$ cat src/rtl/updown_cnt_arb.sv
// updown_cnt_arb: round-robin arbiter sharing one WIDTH-bit up/down counter
// between requesters A and B, granting at most one step per clock.
// Ports: clk, rst (sync, active-high), en, req_a/dir_a, req_b/dir_b in;
// gnt_a/gnt_b (registered one-cycle acks) and out (count) out.
// Build option: define CNT_SAT_EN to saturate at 0 / 2^WIDTH-1 instead of wrapping.
module updown_cnt_arb #(
  parameter int WIDTH = 3
) (
  input  logic             clk,
  input  logic             rst,
  input  logic             en,
  input  logic             req_a,
  input  logic             dir_a,
  input  logic             req_b,
  input  logic             dir_b,
  output logic             gnt_a,
  output logic             gnt_b,
  output logic [WIDTH-1:0] out
);

  typedef enum logic {
    LAST_A = 1'b0,
    LAST_B = 1'b1
  } last_t;

  localparam logic [WIDTH-1:0] MAX = '1;

  last_t            last;
  logic             elig_a;
  logic             elig_b;
  logic             pick_a;
  logic             pick_b;
  logic             dir;
  logic [WIDTH-1:0] nxt;

  // A requester acked this cycle is masked so a held req
  // counts as a new request only from the following cycle.
  always_comb begin
    elig_a = req_a & ~gnt_a;
    elig_b = req_b & ~gnt_b;
    pick_a = elig_a & (~elig_b | (last == LAST_B));
    pick_b = elig_b & ~pick_a;
    dir    = pick_a ? dir_a : dir_b;
    nxt    = out;
`ifdef CNT_SAT_EN
    if (dir && out != MAX)
      nxt = out + 1'b1;
    else if (!dir && out != '0)
      nxt = out - 1'b1;
`else
    nxt = dir ? out + 1'b1 : out - 1'b1;
`endif
  end

  always_ff @(posedge clk) begin
    if (rst) begin
      out   <= '0;
      gnt_a <= 1'b0;
      gnt_b <= 1'b0;
      last  <= LAST_B;
    end else if (!en) begin
      gnt_a <= 1'b0;
      gnt_b <= 1'b0;
    end else begin
      gnt_a <= pick_a;
      gnt_b <= pick_b;
      if (pick_a || pick_b) begin
        last <= pick_a ? LAST_A : LAST_B;
        out  <= nxt;
      end
    end
  end

endmodule

$ cat config.mk
export PLATFORM = ihp-sg13g2
export DESIGN_NAME = updown_cnt_arb
export DESIGN_NICKNAME = d
export VERILOG_FILES = /design/src/rtl/updown_cnt_arb.sv
export SDC_FILE = /design/constraint.sdc
export NUM_CORES = 1
export LEC_CHECK = 0
export ABC_AREA = 1
export BUFFER_PORTS_ARGS = -buffer_cell sg13g2_buf_1
export CAP_MARGIN = 20
export CORE_AREA = 20 20 83 86
export CTS_CLUSTER_SIZE = 4
export DETAILED_ROUTE_END_ITERATION = 8
export DIE_AREA = 0 0 103 106
export GPL_TIMING_DRIVEN = 1
export PLACE_DENSITY = 0.35
export SLEW_MARGIN = 20
export SYNTH_ARGS = -nofsm -noshare
export SYNTH_HDL_FRONTEND = slang
export SYNTH_SLANG_ARGS = --single-unit
$ cat constraint.sdc
create_clock -name clk -period 1 [get_ports clk]
set_input_delay 0.15 -clock clk [delete_from_list [all_inputs] [get_ports clk]]
set_output_delay 0.15 -clock clk [all_outputs]
set_load 0.02 [all_outputs]
After elaboration in Yosys (flattened, before gate mapping)
Cells that the tools add are included.
{"block": "totals", "reg_bits": 6, "inputBits": 7, "out_inout_bits": 5}
{"block": "op_classes", "addsub": 2, "muxes": 3, "bitwise_logic": 10, "reduce_logical": 3}
{"op": "$not A1 Y1", "n": 5}
{"op": "$and A1 B1 Y1", "n": 4}
{"op": "$add A3 B1 Y3 const B", "n": 1}
{"op": "$mux W3", "n": 1}
{"op": "$sub A3 B1 Y3 const B", "n": 1}
{"op": "$mux W1", "n": 2}
{"op": "$reduce_and A2 Y1", "n": 1}
{"op": "$reduce_or A2 Y1", "n": 1}
{"op": "$logic_or A1 B1 Y1", "n": 1}
{"op": "$or A1 B1 Y1", "n": 1}

Longest topological paths before layout
Gate-level depths: netlist of run 1.
{"block": "logic_depth", "ltp_word": 9, "mapped_depth": 9, "mapped_depth_nobuf": 9}

Worst setup path before layout of run 1
No wires, ideal clock.
{"block": "synth_path", "path_kind": "register to register", "startpoint": "register gnt_b", "endpoint": "register out[2]", "setup_time_ns": 0.119, "arrival_ns": 0.752, "t_required_ns": 0.881, "setup_slack_ns": 0.129, "path_stages_with_launch": 10, "n_path_buf": 0, "synth_period_minus_slack_ns": 0.871, "cell_sequence": "dfrbpq_1 -> inv_2 -> nand3_1 -> nand2_2 -> nand2_2 -> nand3_1 -> nand2_2 -> nand2_2 -> nand2b_2 -> nor2b_2"}
{"block": "synth_via", "elab_chain_cells": 9, "elab_cells_between_ends": 11, "cone_classes": "mux: 2; bitwise: 7; reduce/logical: 2"}
{"element": "start: declaration", "line_no": "17", "text": "output logic gnt_b,"}
{"element": "start signal: assignment", "line_no": "66", "text": "gnt_b <= pick_b;"}
{"element": "$not A1 Y1 *", "line_no": "40", "text": "elig_b = req_b & ~gnt_b;"}
{"element": "$and A1 B1 Y1 *", "line_no": "40"}
{"element": "$not A1 Y1", "line_no": "41", "text": "pick_a = elig_a & (~elig_b | (last == LAST_B));"}
{"element": "$or A1 B1 Y1", "line_no": "41"}
{"element": "$and A1 B1 Y1", "line_no": "41"}
{"element": "$not A1 Y1", "line_no": "42", "text": "pick_b = elig_b & ~pick_a;"}
{"element": "$and A1 B1 Y1", "line_no": "42"}
{"element": "$logic_or A1 B1 Y1", "line_no": "67", "text": "if (pick_a || pick_b) begin"}
{"element": "$reduce_and A2 Y1 (no line)"}
{"element": "end signal: assignment", "line_no": "69", "text": "out <= nxt;"}
{"element": "end: declaration", "line_no": "18", "text": "output logic [WIDTH-1:0] out"}
Mark *: on every way between the ends. The rest lies on a longest branch, timed or not.
A chain may end at the register's enable or synchronous reset.

Worst setup path after layout of run 1
{"block": "layout_path", "startpoint": "register last", "endpoint": "register out[2]"}
{"block": "layout_via", "elab_chain_cells": 6, "elab_cells_between_ends": 8, "cone_classes": "mux: 2; bitwise: 4; reduce/logical: 2"}
{"element": "start: declaration", "line_no": "28", "text": "last_t last;"}
{"element": "start signal: assignment", "line_no": "68", "text": "last <= pick_a ? LAST_A : LAST_B;"}
{"element": "$or A1 B1 Y1 *", "line_no": "41"}
{"element": "$and A1 B1 Y1 *", "line_no": "41"}
{"element": "$not A1 Y1", "line_no": "42"}
{"element": "$and A1 B1 Y1", "line_no": "42"}
{"element": "$logic_or A1 B1 Y1", "line_no": "67"}
{"element": "$reduce_and A2 Y1 (no line)"}
Marked as above.

==> flow_summary.toml, run 1 <==
[synthesis]
synth.distinct_cells = 14
synth-seq-area-share_pct = 45.0
synth.top_cell.area_share_pct = 45.0
ys_ff_latch = 6
syn_area_um2 = 653
syn_inst = 48
synthTopCellsByArea = "dfrbpq_1, nand3_1, nand2_2, nand2_1, inv_1"
synth_most_common_cell = "inv_1"
synth_ff_type = "dfrbpq_1"
syn_area_per_cell_um2 = 13.6
yosysWarnings = 1
yosys.area.top_type = "dfrbpq_1"
yosys-top-cells-count = "inv_1, nand2_1, nand3_1"

[timing]
drv_fanout = 0
layout_worst_path_cycle_share_pct = 88.9
fin_ws_ns = 0.111
setup_viol = 0
maxSlewViolCount = 0
max_freq_mhz = 1120
period_needed_ns = 0.889
hold_violations = 0
slew_headroom_pct = 89.4
fin_skew_ns = 0.00197
worstMarginPinSlew_ns = 0.265
grt_setup_unrepaired = "yes"

[floorplanning]
io_pins = 12
core_mm2 = 0.00377
initial_core_util_pct = 17.3
die_w_um = 103
dieArea_mm2 = 0.0109
die_h_um = 106
rows = 16
taps = 0

[global_route]
metal3_usage_pct = 2.14
grt_pass1_wl_mm = 2.09
track_usage_pct = 1.96
overflow = 0
antenna_found_initial = 0
grt_max_degree = 6
grt_pass1_vias = 338
busiest_layer = "Metal2"
use_metal2_pct = 6.34
grtUsagemetal4_pct = 0

[drt]
initialDrtViolationCount = 5
ant_nets = 0
first_pass_iters = 3
vias = 313
vias_per_cell = 4.54
drc_errors = 0
wl_mm = 1.28
routedWlPerCell_um = 18.5

[worst_hold_path]
holdCritPathClass = "input pin to register"
hold_path_startpoint = "rst"
hold_depth = 2
hold_end = "gnt_b"

[finish]
antenna_cells = 0
utilization_pct = 21.5
nNetsFinal = 78
drive_gt1_share_pct = 18.8
layout-area-overhead-vs-synth_pct = 24.2

[pwr]
intPower_uw = 432
p_leak_uw = 0.184
power_frac_seq_pct = 63.6
vdd_drop_max_mv = 3.05
switching_share_pct = 21.2
power_switching_uw = 116
finalPower_uw = 548
p_comb_share_pct = 15.1
clkPwrFrac_pct = 21.3
power.density_mw_per_mm2 = 676

[clocking]
cts_hold_buf = 0
cts-root-buf = "buf_2"
clk_pin_slew_ns = 0.04
clkLatencyLatePin_ns = 0.15
cts_resized = 0
cts_tree = "built"
cts_buffers = 3
clockBufferDepth = 2
ctsHtreeMaxLevel = 1
clkSinkCount = 6
postCtsSetupBuffers = 0

[critical_path]
required_ns = 1.03
r2r-start = "last"
reg2reg_depth = 8
critPathTopFamily = "simple AND/OR/NAND/NOR gates"
rr_endpoint = "out[2]"
worst-endpoint-arrival_ns = 0.92
r2r_slack_ns = 0.11
crit_slowest_cell = "dfrbpq_1"
worst_path_most_repeated_cell = "nand3_1"
worstSetupPathType = "register to register"
path_buf_inv = 1
max_stage_delay_ns = 0.18
crit_chain = "inv_1 -> nand3_1 -> nand3_1 -> nand2_1 -> a21oi_2 -> nand2_2 -> nand2b_2 -> nor2b_2"
crit_fanout = 3
cp-end-kind = "register"
critPathLaunchType = "register"

[status]
status = "finished, final reports clean"

[placement]
gp_congestion = 0.453
dp_slack_ns = 0.0716
place.port_buffers = 11
dp_hpwl_mm = 1.08

[flow_run]
maxCapViolCount = 0
[worst max-delay path by stage]
stage | start | slack (ns) | end | depth (start not counted)
global route | last | -0.04 | out[1] | 8
finish | last | 0.11 | out[2] | 8
detailed placement | req_a | 0.07 | out[1] | 9
global placement | req_a | 0.06 | out[1] | 9
floorplan | gnt_b | 0.13 | out[2] | 9
CTS | gnt_b | 0.10 | out[2] | 8
[registers in the layout, summed over array words and instances (netlist names)]
signal	count
last	1
gnt_b	1
gnt_a	1
out	3
[power groups by stage]
stage	Combinational, uW	Sequential [uW]	Clock, uW
global route	94.6	350	132
finish	82.7	349	117
detailed placement	82.4	353	0
CTS	83.0	349	121
floorplan	50.2	358	0
global placement	83.7	353	0
[area by class of cell]
class,count,area [um^2]
Clock buffer,3,27.2
Fill cell,283,2960
Inverter,9,50.8
Multi-Input combinational cell,32,301
Sequential cell,6,294
Tie cell,6,43.5
Timing Repair Buffer,13,94.3
[cell families after synthesis]
| group | synth area share, % |
|---|---|
| AND/OR/NAND/NOR | 36.9 |
| AO/OA/AOI/OAI | 9.17 |
| other | 1.11 |
| flip-flops | 45.0 |
| buffers and inverters | 7.78 |
[per-layer routing]
layer | part of all wire, % | wire, um
Metal5 | 0 | 0
Metal4 | 1.3 | 16
Metal3 | 32 | 405
Metal2 | 67 | 854
[per-stage QoR]
step / hold slack, ns / cell area [um^2] / instances / setup TNS (ns)
2_1_floorplan: 0.208 / 689 / 53 / 0
3_3_place_gp: 0.333 / 777 / 65 / 0
6_report: 0.180 / 811 / 69 / 0
4_1_cts: 0.178 / 804 / 68 / 0
5_1_grt: 0.180 / 811 / 69 / -0.0701
3_5_place_dp: 0.333 / 777 / 65 / 0
[cell usage in the layout, fill, tap and decap left out]
master / n
nor3_1: 2
o21ai_1: 2
buf_1: 13
inv_1: 8
a21oi_1: 3
nand3_1: 7
nand2_2: 5
dfrbpq_1: 6
nor2b_2: 2
buf_2: 3
a21oi_2: 1
tiehi: 6
nand2_1: 7
inv_2: 1
nor2_1: 2
nand2b_2: 1
Power figures use the tool's default switching activity.
==> run 2: changes to the inputs <==
Settings changed: PLACE_DENSITY 0.35 to 0.36.
==> flow_summary.toml, run 2 (same netlist as run 1, synthesis figures left out) <==
[critical_path]
reg2reg_depth = 9
crit_fanout = 4
critPathLaunchType = "register"
cp-end-kind = "register"
worst-endpoint-arrival_ns = 0.96
r2r-start = "last"
rr_endpoint = "out[2]"
required_ns = 1.03
r2r_slack_ns = 0.07
worstSetupPathType = "register to register"

[finish]
drive_gt1_share_pct = 22.1
regMostFlops = "out"
finalNonFillerCells = 68
largest_reg_flops = 3
fillCellCount = 293
final_common_cell = "buf_1"
nNetsFinal = 77
mostFrequentLayoutCells = "buf_1, inv_1, nand3_1"
design_area_um2 = 809
layout-area-overhead-vs-synth_pct = 23.9
antenna_cells = 0

[timing]
grt_setup_unrepaired = "yes"
hold_violations = 0
fin_ws_ns = 0.0709
layout_worst_path_cycle_share_pct = 92.9
drv_fanout = 0
setup_viol = 0
maxSlewViolCount = 0
fin_skew_ns = 0.000326
period_needed_ns = 0.929
finalSetupTns_ns = 0
slew_headroom_pct = 89.2
max_freq_mhz = 1080
worstMarginPinSlew_ns = 0.270

[clocking]
cts_buffers = 3
clockBufferDepth = 2
cts-root-buf = "buf_2"
ctsHtreeMaxLevel = 1
cts_tree = "built"
cts_hold_buf = 0
clkLatencyLatePin_ns = 0.14
clkSinkCount = 6
clk_pin_slew_ns = 0.04

[pwr]
power_switching_uw = 116
p_leak_uw = 0.183
switching_share_pct = 21.2
power_frac_seq_pct = 63.5
clkPwrFrac_pct = 21.2
power.density_mw_per_mm2 = 678
vdd_drop_max_mv = 2.49
intPower_uw = 432
p_comb_share_pct = 15.3

[drt]
vias_per_cell = 4.74
vias = 322
first_pass_iters = 2
wl_mm = 1.32
routedWlPerCell_um = 19.4
ant_nets = 0
initialDrtViolationCount = 17
drc_errors = 0

[placement]
dp_hpwl_mm = 1.09
dp_slack_ns = 0.0465
placed_cells_incl_taps = 64
gp_congestion = 0.453
placed_area_um2 = 769
place.port_buffers = 11

[floorplanning]
rows = 16
die_w_um = 103
dieArea_mm2 = 0.0109
die_h_um = 106
core_mm2 = 0.00377
taps = 0
io_pins = 12
initial_core_util_pct = 17.3

[status]
status = "finished, final reports clean"

[worst_hold_path]
hold_path_startpoint = "rst"
holdCritPathClass = "input pin to register"
hold_depth = 2
hold_end = "gnt_b"

[flow_run]
maxCapViolCount = 0

[global_route]
antenna_found_initial = 0
grt_max_degree = 6
grt_pass1_wl_mm = 2.09
overflow = 0
track_usage_pct = 1.96
grt_pass1_vias = 335
## run 2: worst max-delay path, stage by stage, from the launching register on
cell      delay [ns]
dfrbpq_1        0.19
inv_1           0.03
nand3_1         0.07
nand2_2         0.09
nand2_2         0.04
nand3_1         0.15
nand2_2         0.07
nand2_2         0.06
nand2b_2        0.03
nor2b_2         0.09
## run 2: through the flow
stage | util (%) | total power [uW] | hold slack, ns
after detailed placement | 20.4 | 434 | 0.336
after global routing | 21.4 | 582 | 0.180
after global placement | 20.4 | 434 | 0.331
final | 21.4 | 549 | 0.178
after floorplan | - | 408 | 0.208
after CTS | 21.1 | 556 | 0.174
## run 2: timing repair
action | CTS | global route
setup buffers | 0 | 1
setup endpoints to repair | 0 | 2
gates resized for setup | 0 | 2
## run 2: metal layers
| layer | GRT usage, % | vias to the layer above | wire [um] |
|---|---|---|---|
| Metal5 | 0 | - | 0 |
| Metal1 | - | 189 | - |
| Metal4 | 0 | 0 | 20 |
| Metal3 | 2.60 | 4 | 465 |
| Metal2 | 5.70 | 129 | 836 |
## run 2: power groups by stage
stage	clock [uW]	sequential, uW	combinational (uW)
final	116	348	83.8
after global routing	139	350	94.1
after CTS	126	348	82.4
after detailed placement	0	352	81.5
after global placement	0	352	81.7
after floorplan	0	358	50.2
## run 2: final cells by class
cell class / count / area (um^2) / share of cell area [%]
sequential: 6 / 296 / 36.5
multi-input combinational: 32 / 305 / 37.7
inverter: 9 / 50.8 / 6.28
timing repair buffer: 12 / 87.1 / 10.8
clock buffer: 3 / 27.2 / 3.36
tie: 6 / 43.5 / 5.38
## run 2: how the worst max path moves through the flow
stage               startpoint     end  slack (ns)
finish                    last  out[2]        0.07
global route             gnt_b  out[2]       -0.02
CTS                      gnt_b  out[1]        0.06
detailed placement       req_a  out[1]        0.05
global placement         req_a  out[2]        0.05
floorplan                gnt_b  out[2]        0.13
